### src/rtl/adder_result_stage.sv
// Result stage for a wide adder: derives carry/overflow/zero/negative flags from a trusted sum
// and buffers {sum, flags} in a 2-entry in-order skid FIFO, with a saturating overflow counter.
module adder_result_stage #(
  parameter int WIDTH = 64,
  parameter int CNTW  = 16
) (
  input  logic             clk,
  input  logic             rst_n,
  input  logic             in_valid,
  output logic             in_ready,
  input  logic [WIDTH-1:0] a,
  input  logic [WIDTH-1:0] b,
  input  logic             c_in,
  input  logic [WIDTH-1:0] sum,
  output logic             out_valid,
  input  logic             out_ready,
  output logic [WIDTH-1:0] out_sum,
  output logic             out_carry,
  output logic             out_ovf,
  output logic             out_zero,
  output logic             out_neg,
  output logic [CNTW-1:0]  ovf_count,
  input  logic             ovf_clr
);

  typedef enum logic [1:0] {
    EMPTY = 2'd0,
    ONE   = 2'd1,
    FULL  = 2'd2
  } state_t;

  localparam int EW = WIDTH + 4;
  localparam logic [CNTW-1:0] CNT_MAX = '1;

  state_t state;
  state_t state_next;

  logic [EW-1:0] head;
  logic [EW-1:0] skid;
  logic [EW-1:0] entry_in;

  logic push;
  logic pop;
  logic c_msb;
  logic flag_carry;
  logic flag_ovf;
  logic flag_zero;
  logic flag_neg;
  logic load_head_in;
  logic load_head_skid;
  logic load_skid;

  // Only the MSBs of the operands matter; the sum itself is taken on trust.
  logic unused_bits;
  assign unused_bits = ^{c_in, a[WIDTH-2:0], b[WIDTH-2:0]};

  assign push = in_valid & in_ready;
  assign pop  = out_valid & out_ready;

  // Recover the carry into the MSB from the sum bit, then carry-out and overflow.
  always_comb begin
    c_msb      = a[WIDTH-1] ^ b[WIDTH-1] ^ sum[WIDTH-1];
    flag_carry = (a[WIDTH-1] & b[WIDTH-1]) | (a[WIDTH-1] & c_msb) | (b[WIDTH-1] & c_msb);
    flag_ovf   = c_msb ^ flag_carry;
    flag_zero  = (sum == '0);
    flag_neg   = sum[WIDTH-1];
    entry_in   = {sum, flag_carry, flag_ovf, flag_zero, flag_neg};
  end

  always_ff @(posedge clk or negedge rst_n) begin
    if (!rst_n) begin
      state <= EMPTY;
    end else begin
      state <= state_next;
    end
  end

  // Head register always presents the oldest entry; skid catches a push while head is stalled.
  always_comb begin
    state_next     = state;
    load_head_in   = 1'b0;
    load_head_skid = 1'b0;
    load_skid      = 1'b0;
    case (state)
      EMPTY: begin
        if (push) begin
          state_next   = ONE;
          load_head_in = 1'b1;
        end
      end
      ONE: begin
        if (push && pop) begin
          load_head_in = 1'b1;
        end else if (push) begin
          state_next = FULL;
          load_skid  = 1'b1;
        end else if (pop) begin
          state_next = EMPTY;
        end
      end
      FULL: begin
        if (pop) begin
          state_next     = ONE;
          load_head_skid = 1'b1;
        end
      end
      default: begin
        state_next = EMPTY;
      end
    endcase
  end

  always_ff @(posedge clk or negedge rst_n) begin
    if (!rst_n) begin
      head <= '0;
      skid <= '0;
    end else begin
      if (load_head_in) begin
        head <= entry_in;
      end else if (load_head_skid) begin
        head <= skid;
      end
      if (load_skid) begin
        skid <= entry_in;
      end
    end
  end

  // Clear wins over a same-cycle increment; the count sticks at all-ones.
  always_ff @(posedge clk or negedge rst_n) begin
    if (!rst_n) begin
      ovf_count <= '0;
    end else if (ovf_clr) begin
      ovf_count <= '0;
    end else if (push && flag_ovf && (ovf_count != CNT_MAX)) begin
      ovf_count <= ovf_count + 1'b1;
    end
  end

  assign in_ready  = (state != FULL);
  assign out_valid = (state != EMPTY);
  assign out_sum   = head[EW-1:4];
  assign out_carry = head[3];
  assign out_ovf   = head[2];
  assign out_zero  = head[1];
  assign out_neg   = head[0];

endmodule

### config.mk
export PLATFORM = asap7
export DESIGN_NAME = adder_result_stage
export DESIGN_NICKNAME = d
export VERILOG_FILES = /design/src/rtl/adder_result_stage.sv
export SDC_FILE = /design/constraint.sdc
export NUM_CORES = 1
export LEC_CHECK = 0
export BUFFER_PORTS_ARGS = -buffer_cell BUFx2_ASAP7_75t_R
export CORE_ASPECT_RATIO = 0.5
export CORE_MARGIN = 1
export CORE_UTILIZATION = 30
export CORNER = TC
export CTS_BUF_LIST = BUFx2_ASAP7_75t_R BUFx4_ASAP7_75t_R BUFx8_ASAP7_75t_R
export DETAILED_ROUTE_END_ITERATION = 8
export RECOVER_POWER = 50
export SLEW_MARGIN = 20
export SYNTH_ARGS = -nofsm -noshare
export SYNTH_HDL_FRONTEND = slang
export SYNTH_SLANG_ARGS = --single-unit
### constraint.sdc
# times in ps, capacitances in fF
create_clock -name clk -period 280 [get_ports clk]
set_input_delay 42 -clock clk [delete_from_list [all_inputs] [get_ports clk]]
set_output_delay 42 -clock clk [all_outputs]
set_load 5 [all_outputs]
### Word level (Yosys, flattened, before mapping)

Cells that the tools add are included.

* output and inout port bits: 86
* bits of input ports: 198
* register bits: 154
* word-level logic and storage cells: 49

* bitwise operators: 10
* equality and inequality tests: 8
* reduce and logical (&&, ||, !) cells: 9
* add/sub/neg operators: 1
* muxes and demuxes: 17

Operators by type and width (number)
* 68-bit 2-to-1 mux: 2
* 64-bit logical NOT: 1
* 16-bit 2-to-1 mux: 2
* 16-bit by 1-bit adder with 16-bit output (second input constant): 1
* 16-bit != test (second input constant): 1
* 2-bit 2-to-1 mux: 5
* 2-bit != test (second input constant): 4
* 1-bit 2-to-1 mux: 6
* 2-bit case mux with 3 select lines: 1
* 2-bit nonzero test: 3
* 1-bit bitwise AND: 5
* 4-bit AND reduction: 1
* 1-bit logical AND: 3
* 3-bit != test (second input constant): 1
* 1-bit XOR: 3
* 2-bit by 1-bit == test with 1-bit output (second input constant): 1
* 2-bit == test (second input constant): 1
* 2-bit logical NOT: 1
* 1-bit OR: 2
* 1-bit case mux with 2 select lines: 1

### Depth between registers and ports, before layout

Gate-level depths: netlist of run 1.

* depth after elaboration: 10
* mapped depth: 8

### Worst setup path before layout of run 1

No wires, ideal clock.

* path kind: flip-flop to flip-flop
* start point: register ovf_count[0]
* end point: register ovf_count[10]
* arrival: 264.6 ps
* slack: -3.2 ps
* period minus slack after synthesis: 283.2 ps
* cell stages (with the launch flop): 7
* path through: DFFASRHQNx1 -> OR4x1 -> OR2x2 -> OR2x2 -> OR4x1 -> XNOR2x1 -> AND2x4

* longest elaborated chain between the ends: 3
* elaborated cells on any way between the ends: 6

Ends and longest elaborated chain
* from (decl): RTL line 22 `output logic [CNTW-1:0] ovf_count,`
* from (signal assigned): RTL line 136 `ovf_count <= ovf_count + 1'b1;`
* 16-bit by 1-bit adder with 16-bit output or 16-bit != test (tied branches): RTL line 136, 135
* 16-bit 2-to-1 mux or 1-bit logical AND (tied branches): RTL line 135 `end else if (push && flag_ovf && (ovf_count != CNT_MAX)) begin`
* 16-bit 2-to-1 mux or 2-bit nonzero test (tied branches)

Parallel ways exist; a longest one is shown, timed or not. The select of a mux whose other input is x is not followed.
A chain may end at the register's enable or synchronous reset.

### Final worst setup path of run 1

* start point: register state[1]
* end point: register ovf_count[7]

* longest elaborated chain between the ends: 5

Ends and longest elaborated chain
* from (decl): RTL line 35 `state_t state;`
* from (signal assigned): RTL line 74 `state <= state_next;`
* 2-bit != test: RTL line 140 `assign in_ready = (state != FULL);`
* 1-bit bitwise AND: RTL line 57 `assign push = in_valid & in_ready;`
* 1-bit logical AND (2 in a row): RTL line 135
* 2-bit nonzero test (no line)

Every way passes these cells.

==> results, run 1 <==
- Dividing the detail-routed wire length by the instance count gives 2.058 um.
- The placer congestion estimate is 0.5640.
- The total count of max-transition violations in the final report is 0.
- Setup repair after global routing left no endpoint under its margin.
- The layout filler cell count is roughly 1800.
- The placed wire-length estimate after detailed placement is between 1500 and 2000 um.
- TritonCTS built the clock tree.
- Synthesis produced a netlist whose cell count is between 700 and 800.
- After detailed routing, the number of remaining DRC violations is 0.
- The wire length on M2 is 947 um.
- The post-synth design cell area is approximately 110 um2.
- Using the TritonRoute via totals, the vias-per-cell ratio works out to 6.555.
- The count of placed standard cells including taps is around 1200.
- The share of synthesized area occupied by flip-flops and latches is between 50% and 60%.
- For this run, the slowest stage of the critical path takes just over 70 ps.
- The area overhead of the layout relative to synthesis is 27.56%.
- The nature of the critical path endpoint is a flip-flop.
- The number of max-cap violations is 0.
- The signal on the critical path passes through BUFx3 -> OAI21x1 -> AO221x2 -> OR4x1 -> OR2x2 -> AOI211x1.
- The largest driver fanout on the critical path is 7.
- For hold timing, the worst endpoint is head[11].
- The pin count of the biggest net entering global routing is 70.
- The data arrival time of the worst path is 317 ps.
- For the worst setup path, the data required time is approximately 320 ps.
- After detailed routing, the total wire length is around 2600 um.
- From left edge to right edge, the die measures ~29 um.
- The time the worst path needs with I/O delays and setup is around 270 ps.
- In this run, CTS created clock tree buffers numbering 17.
- For the pin with the worst max-slew slack, the measured transition is approximately 270 ps.
- The worst hold path begins at sum[7].
- The worst hold-check path type is input pin to flip-flop.
- The worst hold path cell count is 2.
- The largest voltage drop on the vdd net is between 4 and 5 mV.
- The capturing point of the worst reg2reg path is ovf_count[7].
- The routed length on M3 is 1366 um.
- The setup slack of the worst register-to-register path is 6 ps.
- The region available for standard cell placement spans around 360 um2.
- The setup path with the least slack is of type flip-flop to flip-flop.
- The initial utilization of the core area, before any placement, comes to a little under a third.
- The count of final hold-check violations is 0.
- The worst register-to-register path has a depth of 6.
- The H-tree was split into 4 levels.
- The count of input and output buffers is between 150 and 200.
- For this run, the number of Yosys warnings is 1.
- The clock root buffer master is BUFx8_ASAP7_75t_R.
- The final core utilization is between 30% and 40%.
- The finished layout holds approximately 1300 standard cells, fillers aside.
- After synthesis, the mean cell area works out to about 0.14 um2.
- In this run the critical register-to-register path is launched from state[1].
- The fraction of the cycle the final worst path needs is between 90 and 100%.
- The violation count after the first detailed-route iteration is 167.
- The final worst clock skew is around 4.0 ps.
- The via count of the first global-routing pass came to about 8100.
- The relative max-transition margin is between 10% and 20%.
- Across the whole layout, storage elements account for roughly 58 um2.
- The flow ran to the end, and the final reports show no timing, DRC or antenna violations.
- Derived from the worst setup path, the maximum achievable clock frequency is approximately 3700 MHz.
- The type of element launching the critical path is a flip-flop.
- The number of distinct library cell variants in the gate-level netlist after synthesis is 30.
- The slowest stage of the critical path belongs to the cell DFFASRHQNx1_ASAP7_75t_R.
- The first detailed-routing pass ran for 4 iterations.
- The floorplan step defined a die boundary enclosing roughly 450 um2.
- Leaving out fill and tap cells, the most frequent cells in the layout are 199 x BUFx2_ASAP7_75t_R, 152 x INVx1_ASAP7_75t_R, 152 x DFFASRHQNx1_ASAP7_75t_R, 152 x TIEHIx1_ASAP7_75t_R, 135 x AO21x1_ASAP7_75t_R.
- The number of setup violations in the final report is 0.
- The row count is around 50.
- The cell leakage power is ~97 nW.
- In this run the remaining antenna-violating nets after routing total 0.
- The number of antenna diodes in the final layout is 0.
- The share of cells above drive strength 1 is 36.75%.
- In the global route stage, overall resource usage came out at between 7 and 8%.
- The most frequent standard cell in the layout excluding fill and tap cells is BUFx2_ASAP7_75t_R.
- For this design the ratio of total power to cell area is between 15000 and 20000 nW/um2.
- The number of nets in the final layout is around 1300.
- The total global routing overflow is 0.
- The post-layout total power is ~0.0023 W.
- The TritonCTS sink count is between 150 and 200.
- In the detailed route, the total length drawn on M4 is around 150 um.
- The number of flip-flops and latches in the synthesized netlist is around 150.
- After routing, the total negative slack on setup checks comes to 0 ps.
- The first global-routing pass estimated just over 4000 um of wire.
- The area of the multi-input gates is 41.20 um2.
- Clock latency on the worst-skew pair, taken at its later pin, is roughly 63 ps.
- The vias after detailed routing is 8423.
- The y dimension of the die is 15.47 um.
- The clock transition at the register clock pins on the worst setup and hold paths after CTS is between 15 and 20 ps.
- The top-level port count is 284.
- The longest clock path from root to sink contains 2 buffers.
## power breakdown
part / switching, W / leakage [nW] / total (W) / internal, W
sequential: 0.0000959 / 25.4 / 0.000924 / 0.000829
combinational: 0.000475 / 66.4 / 0.000865 / 0.000389
clock: 0.000234 / 5.00 / 0.000465 / 0.000230
total: 0.000805 / 96.8 / 0.00225 / 0.00145
## kinds of logic after synthesis
kind of cell	share of synthesized area, %
fa+ha+maj	0.1206
other cells	0.04019
simple gates	18.21
flops	52.95
buf+inv	9.271
xor+xnor	0.3215
compound gates	19.09
## synth_stat cells, drive strengths merged
| master | number | area, um2 |
|---|---|---|
| OR5 | 8 | 0.9477 |
| OA211 | 65 | 7.582 |
| NOR2 | 6 | 0.5249 |
| DFFASRHQN | 152 | 57.62 |
| OR4 | 20 | 2.070 |
| AO22 | 1 | 0.1312 |
| BUF | 45 | 3.324 |
| AO21 | 135 | 11.81 |
| AO221 | 1 | 0.1604 |
| OA21 | 1 | 0.1021 |
| AND2 | 71 | 6.269 |
| AOI21 | 4 | 0.4666 |
| INV | 154 | 6.765 |
| NAND2 | 78 | 6.823 |
| OR3 | 10 | 0.8748 |
| AND3 | 17 | 1.502 |
| TIEHI | 1 | 0.04374 |
| NAND3 | 1 | 0.1604 |
| MAJ | 1 | 0.1312 |
| OR2 | 7 | 0.6415 |
| XNOR2 | 2 | 0.3499 |
| AOI211 | 1 | 0.1750 |
| OAI21 | 3 | 0.3499 |
## final cells by class
| class | count | share of cell area [%] |
|---|---|---|
| sequential | 152 | 41.51 |
| multi-input combinational | 432 | 29.68 |
| timing repair buffer | 241 | 13.73 |
| inverter | 154 | 4.873 |
| tie | 152 | 4.789 |
| tap | 123 | 2.584 |
| clock buffer | 21 | 2.353 |
| clock inverter | 10 | 0.4831 |
## worst max-delay path: cells and delay by family, from the launching register on
kind                   cells  cell delay (ps)
flip-flops                 1               72
AND/OR/NAND/NOR            2               78
buffers and inverters      1               26
AO/OA/AOI/OAI              3               76
## through the flow
stage | setup slack [ps] | hold WS [ps] | instance area, um2
after floorplan | 0.2969 | 20.84 | 115.4
after CTS | 5.960 | 0.05729 | 138.3
after detailed placement | -8.672 | 58.17 | 132.3
final | 6.247 | 3.228 | 138.8
after global routing | 0.02112 | 0.2570 | 138.8
after global placement | -8.815 | 56.97 | 132.3
## registers in the layout, summed over array words and instances (netlist names)
signal,count
state,2
skid,67
ovf_count,16
head,67
## worst max path at each step
stage,from,end,slack (ps),cells past startpoint
6_report,state[1],ovf_count[7],6,6
5_1_grt,state[1],ovf_count[7],0.02,6
3_3_place_gp,sum[4],skid[1],-9,6
2_1_floorplan,ovf_count[0],ovf_count[10],0.3,6
3_5_place_dp,sum[4],skid[1],-9,6
4_1_cts,state[1],head[44],6,5
## layer usage
metal,global-route usage (%),share of wire [%]
M7,0,0
M6,0,0
M5,3.184,6.9
M4,1.564,5.6
M3,15.35,52
M2,14.69,36
## what timing repair did
action / in CTS / in global routing
hold buffers: 27 / 8
pin swaps: 0 / 1
setup buffers: 1 / 1
resized for setup: 1 / 4
hold endpoints to repair: 59 / 8
setup endpoints to repair: 1 / 52
Note: power is estimated with default switching activity, not from simulation.
==> run 2: changes to the inputs <==
--- a/config.mk
+++ b/config.mk
@@ -8,5 +8,4 @@
 export BUFFER_PORTS_ARGS = -buffer_cell BUFx2_ASAP7_75t_R
 export CORE_ASPECT_RATIO = 0.5
-export CORE_MARGIN = 1
 export CORE_UTILIZATION = 30
 export CORNER = TC
==> constraint.sdc (replaced) <==
# times in ps, capacitances in fF
create_clock -name clk -period 280 [get_ports clk]
set_input_delay 42 -clock clk [delete_from_list [all_inputs] [get_ports clk]]
set_output_delay 42 -clock clk [all_outputs]
set_load 10 [all_outputs]
==> results, run 2 (synthesis gave the netlist of run 1 again) <==
- The effective utilization at floorplan is between 30% and 40%.
- The total count of max-transition violations in the final report is 0.
- Timing would allow up to around 3700 MHz.
- The number of setup violations in the final report is 0.
- The total core area is 355.8 um2.
- Relative to the synthesized area, the layout overhead comes to 27.80%.
- The worst hold-check path type is input pin to flip-flop.
- Between clock sinks in the finished design, the worst skew comes to about 4.1 ps.
- At the worst endpoint, the arrival time is ~320 ps.
- The combined global-route utilization of all metal layers is a little over 7%.
- The via count of the first global-routing pass is roughly 8100.
- The kind of critical path is flip-flop to flip-flop.
- The violation count after the first detailed-route iteration is 187.
- The detailed-route wire length per cell is about 2.1 um.
- The pre-antenna-repair detailed-routing pass consisted of 4 iterations.
- The count of final hold-check violations came to 0.
- Setup repair after global routing left no endpoint under its margin.
- The library cell used most frequently in the layout, excluding fill and tap cells, is BUFx2_ASAP7_75t_R.
- The TritonCTS sink count is approximately 150.
- The total power per unit cell area is 17460 nW/um2.
- The die width is approximately 29 um.
- The run finished with clean final reports.
- The row count is between 40 and 50.
- The number of CTS-inserted buffers is 17.
- Clock latency on the worst-skew pair, taken at its later pin, is around 63 ps.
- The largest voltage drop on the vdd net is about 4.6 mV.
- The required time at the worst-slack endpoint is 323 ps.
- Total power for the finished layout comes to between 0.002 and 0.0025 W.
- For this run, the share of the core covered by cells in the final layout is between 30% and 40%.
- The cell leakage power is slightly below 100 nW.
- The y dimension of the die is roughly 15 um.
- After the last flow step, the layout net total stands at ~1400.
- The pre-CTS worst setup slack is -8.672 ps.
- The clock period could shrink to around 270 ps.
- The die outline area is between 400 and 500 um2.
- The placed wire-length estimate after detailed placement is approximately 1800 um.
- The total negative setup slack is 0 ps.
- The fraction of the cycle the final worst path needs is just under 100%.
- The TritonCTS clock tree is done.
- After layout, the worst setup slack is 7.468 ps.
- The vias per cell is between 6 and 7.
- The top-level port count is between 200 and 300.
- The share of cells above drive strength 1 is between 30% and 40%.
- The worst setup path is captured at a flip-flop.
- The final antenna diode count is 0.
- The worst pin sits at a relative slew slack of about 16%.
- Summed over all layers, the global routing overflow is 0.
- At the end of routability-driven placement, the weighted congestion stood at ~0.56.
- The routed design has between 2000 and 3000 um of wire.
- In the layout the commonest cells are 199 x BUFx2_ASAP7_75t_R, 152 x INVx1_ASAP7_75t_R, 152 x DFFASRHQNx1_ASAP7_75t_R, 152 x TIEHIx1_ASAP7_75t_R, 135 x AO21x1_ASAP7_75t_R.
- The transition time at the pin with the least slew margin is 269.7 ps.
- The clock tree synthesis step divided the H-tree into 4 levels.
- The count of placed standard cells including taps is approximately 1200.
- The tree is rooted in a BUFx8_ASAP7_75t_R.
- The type of element launching the critical path is a flip-flop.
- Across the run, the number of max-cap violations was 0.
- The routed layout has 8455 vias.
- The largest driver fanout on the critical path is 37.
- The largest registers in the layout are head: 67 flops, skid: 67 flops, ovf_count: 16 flops.
- Once detail routing completed, the nets flagged for antenna violations numbered 0.
- The clock transition at the register clock pins on the worst setup and hold paths after CTS is 18 ps.
- The pin count of the biggest net entering global routing is 70.
- The count of input and output buffers is 156.
- The clock passes through at most 2 buffers.
- The final cell count without fillers is 1288.
- The first global-routing pass estimated just over 4000 um of wire.
- In the routed design, unresolved DRC markers number 0.
run 2: changes by cell type in the layout (fill, tap and decap cells not counted):
cell | before | now
BUFx3_ASAP7_75t_R | 38 | 41
run 2: worst max-delay path, stage by stage, from the launching register on:
cell,delay (ps)
DFFASRHQNx1_ASAP7_75t_R,71
BUFx3_ASAP7_75t_R,27
AND2x2_ASAP7_75t_R,25
AND3x1_ASAP7_75t_R,34
BUFx6f_ASAP7_75t_R,34
AND2x2_ASAP7_75t_R,32
AO21x1_ASAP7_75t_R,16
run 2: final cells by class:
class	count	area [um2]
Clock buffer	21	3.266
Clock inverter	10	0.6707
Fill cell	1798	216.7
Inverter	154	6.765
Multi-Input combinational cell	432	41.20
Sequential cell	152	57.62
Tap cell	123	3.587
Tie cell	152	6.648
Timing Repair Buffer	244	19.32
run 2: stage by stage:
stage,cell area (um2),hold WS [ps]
finish,139.1,3.112
global route,139.1,0.2570
CTS,138.4,0.05729
detailed placement,132.3,58.17
global placement,132.3,56.97
floorplan,115.4,20.84
run 2: path summary, 6_finish.rpt:
kind / from / end / slack, ps / depth (start not counted)
worst max register to register: state[1] / skid[50] / 7 / 6
worst min register to register: skid[2] / skid[2] / 58 / 1
worst max-delay path: state[1] / skid[50] / 7 / 6
max in group asynchronous: rst_n / ovf_count[0] / 72 / 3
worst min-delay path: sum[7] / head[11] / 3 / 2
min in group asynchronous: rst_n / head[7] / 11 / 2
run 2: power breakdown:
group	internal [W]	switching [W]	leakage (nW)	total (W)
Combinational	0.000392	0.000647	66.9	0.00104
Clock	0.000230	0.000234	5.00	0.000465
Sequential	0.000829	0.0000959	25.4	0.000924
run 2: routing by layer:
metal	wire, um	vias up	part of all wire, %	track usage [%]
M3	1366	453	52	15.36
M6	0	2	0	0
M7	0	-	0	0
M2	942	4712	36	14.70
M5	186	2	7.0	3.184
M4	151	169	5.7	1.564
M1	-	3117	-	-
run 2: what timing repair did:
action                                  in CTS  in global routing
pin swaps                                    0                  1
hold endpoints to repair                    59                  8
resized for setup                            0                  5
endpoints found under the setup margin       2                 40
setup buffers                                2                  3
hold buffers                                27                  8
==> run 3: changes to the inputs <==
SETUP_SLACK_MARGIN = 15.0   (was default)
==> results, run 3 (synthesis gave the netlist of run 1 again) <==
- The run finished with clean final reports.
- The total core area is 355.8 um2.
- The type of element launching the critical path is a flip-flop.
- The clock latency at the later pin of the worst-skew pair is ~63 ps.
- The area of the multi-input gates is between 40 and 50 um2.
- The maximum number of buffers from clock root to sink is 2.
- VDD sags by at most ~4.5 mV.
- Using the TritonRoute via totals, the vias-per-cell ratio works out to about 6.6.
- Timing would allow up to around 3700 MHz.
- The cell leakage power is slightly above 100 nW.
- The data arrival time of the worst path is around 320 ps.
- Once placement finished, the instance area stood at 132.8 um2.
- The via count of the first global-routing pass came to 8009.
- The routed length on M3 is around 1400 um.
- The tightest min-delay check is of the input pin to flip-flop type.
- For the final database, setup skew stands at a little under 5 ps.
- On the critical path, the stage with the largest delay is an instance of DFFASRHQNx1_ASAP7_75t_R.
- The transition time at the pin with the least slew margin is about 180 ps.
- The number of max-cap violations is 0.
- After layout, the worst path uses a little over nine tenths of the clock period.
- The wire length on M2 is about 940 um.
- The clock net in this run drives a total of between 150 and 200 sinks.
- The critical path is of the flip-flop to flip-flop type.
- The largest driver fanout on the critical path is 6.
- The number of levels the H-tree was split into is 4.
- On the critical path the largest part of the delay comes from simple AND/OR/NAND/NOR gates.
- The number of CTS-inserted buffers is 17.
- Setup violations remaining at the end of the flow were counted as 0.
- The vias after detailed routing is around 8500.
- The combined global-route utilization of all metal layers is between 7 and 8%.
- The effective utilization at floorplan is between 30% and 40%.
- TritonCTS built the clock tree.
- The critical path buffer and inverter count is 2.
- The clock root buffer master is BUFx8_ASAP7_75t_R.
- The required time at the worst-slack endpoint is 324 ps.
- The floorplan step set the die width to a little under 30 um.
- The violation count after the first detailed-route iteration is between 200 and 300.
- Measured against its own limit, the worst slew margin works out to 44.10%.
- The count of final hold-check violations came to 0.
- The wire length of the first global-routing pass is approximately 4000 um.
- The number of nets in the final layout is around 1400.
- Compared with the post-synthesis result, the final layout area differs by 28.58%.
- The total count of max-transition violations in the final report came to 0.
- The placed wire-length estimate after detailed placement is 1831 um.
- Clock-pin slew was measured on the worst setup and hold paths at around 18 ps.
- The sequential cells in the finished layout cover a total of a little under 60 um2.
- The count of placed standard cells including taps is roughly 1200.
- In the routed design, unresolved DRC markers number 0.
- The first TritonRoute pass finished after 4 iterations.
- In the final layout, the registers with the most flip-flops are head: 67 flops, skid: 67 flops, ovf_count: 16 flops.
- Buffers placed on the I/O ports in this run total roughly 160.
- For this design the ratio of total power to cell area is around 17000 nW/um2.
- Wire segments on M4 add up to around 170 um in the final route.
- Pin placement for this block handled 284 I/O pins.
- In the layout the commonest cells are 187 x BUFx2_ASAP7_75t_R, 152 x INVx1_ASAP7_75t_R, 152 x DFFASRHQNx1_ASAP7_75t_R, 152 x TIEHIx1_ASAP7_75t_R, 135 x AO21x1_ASAP7_75t_R.
- The die is approximately 15 um tall.
- Once detail routing completed, the nets flagged for antenna violations numbered 0.
- Dividing the detail-routed wire length by the instance count gives between 2 and 2.5 um.
- With fillers left out, the area of the finished cells amounts to 139.9 um2.
- The final wirelength is approximately 2700 um.
- The floorplan step defined a die boundary enclosing about 450 um2.
- The maximum single-stage delay on the critical path is around 69 ps.
- The worst setup path is captured at a flip-flop.
- The pre-CTS worst setup slack is -12.16 ps.
- For the final routed database, the setup TNS stands at 0 ps.
- The worst path meets setup with about 8.6 ps of slack.
- Setup repair after global routing could not meet its margin everywhere.
- Leaving out fill and tap cells, the most frequent cell in the layout is BUFx2_ASAP7_75t_R.
- The final cell count without fillers is 1288.
- The final antenna diode count is 0.
- The layout filler cell count is around 1800.
- The cell repeated most along the worst path is BUFx3_ASAP7_75t_R.
- The tightest hold path in the finished design has a slack of a little over 3 ps.
- Entering global routing, the biggest net connects 70 pins.
- The row count is 49.
- After global routing the overflow that remains totals 0.
- The time the worst path needs with I/O delays and setup is about 270 ps.
- In the final layout, the share of cells above drive strength 1 is 36.82%.
- The congestion estimate from routability-driven global placement came to between 0.5 and 0.6.
- Traced cell by cell, the critical path runs through BUFx3 -> OAI21x1 -> AO221x2 -> BUFx3 -> OR3x1 -> NAND2x1 -> AND3x1.
## run 3: cell count changes in the layout (fill, tap and decap cells not counted)
cell / before / now
BUFx2_ASAP7_75t_R: 199 / 187
BUFx6f_ASAP7_75t_R: 6 / 11
BUFx3_ASAP7_75t_R: 41 / 44
NAND2x1_ASAP7_75t_R: 76 / 78
NAND2x2_ASAP7_75t_R: 2 / 0
AND3x1_ASAP7_75t_R: 16 / 15
AND3x2_ASAP7_75t_R: 1 / 2
BUFx10_ASAP7_75t_R: 1 / 2
BUFx16f_ASAP7_75t_R: 0 / 1
BUFx4f_ASAP7_75t_R: 0 / 1
BUFx8_ASAP7_75t_R: 17 / 18
INVx3_ASAP7_75t_R: 4 / 3
INVx4_ASAP7_75t_R: 1 / 2
## run 3: worst reg2reg max path, stage delays in order (launching register included)
cell                     delay, ps
DFFASRHQNx1_ASAP7_75t_R         69
BUFx3_ASAP7_75t_R               26
OAI21x1_ASAP7_75t_R             13
AO221x2_ASAP7_75t_R             48
BUFx3_ASAP7_75t_R               25
OR3x1_ASAP7_75t_R               34
NAND2x1_ASAP7_75t_R             13
AND3x1_ASAP7_75t_R              24
## run 3: through the flow
stage	util, %	power, W
final	39.33	0.002433
after global routing	39.33	0.002513
after CTS	38.62	0.002435
after detailed placement	37.33	0.001964
after global placement	37.33	0.001958
after floorplan	-	0.001751
## run 3: report_power, final
part	switching [W]	internal, W
logic	0.000648	0.000395
registers	0.0000959	0.000828
clock network	0.000234	0.000232
## run 3: layout make-up
type / instances / share of cell area (%)
clock inverter: 10 / 0.4897
tie: 152 / 4.751
multi-input combinational: 432 / 29.37
clock buffer: 19 / 2.303
tap: 123 / 2.563
inverter: 154 / 4.835
sequential: 152 / 41.18
timing repair buffer: 246 / 14.50
## run 3: what timing repair did
action                                  CTS  global route
setup buffers                             3             4
hold buffers                              5            21
cloned                                    0             3
endpoints found under the hold margin    32            21
endpoints found under the setup margin   36           107
resized for setup                         2            13
pin swaps                                 7             6
## run 3: layer usage
metal / track usage [%] / vias to the layer above / share of wire [%]
M5: 3.148 / 0 / 6.7
M4: 1.486 / 168 / 6.4
M1: - / 3119 / -
M2: 14.93 / 4684 / 35
M6: 0 / 0 / 0
M7: 0 / - / 0
M3: 15.03 / 479 / 52
## run 3: final timing paths
kind                       cells after the start  slack (ps)      from      endpoint
setup / recovery                               7           9  state[1]  ovf_count[5]
hold / removal                                 2           3   sum[35]      head[39]
setup reg to reg                               7           9  state[1]  ovf_count[5]
hold reg to reg                                1          57   skid[2]       skid[2]
max in group asynchronous                      3         116     rst_n      head[44]
min in group asynchronous                      2          15     rst_n       head[7]
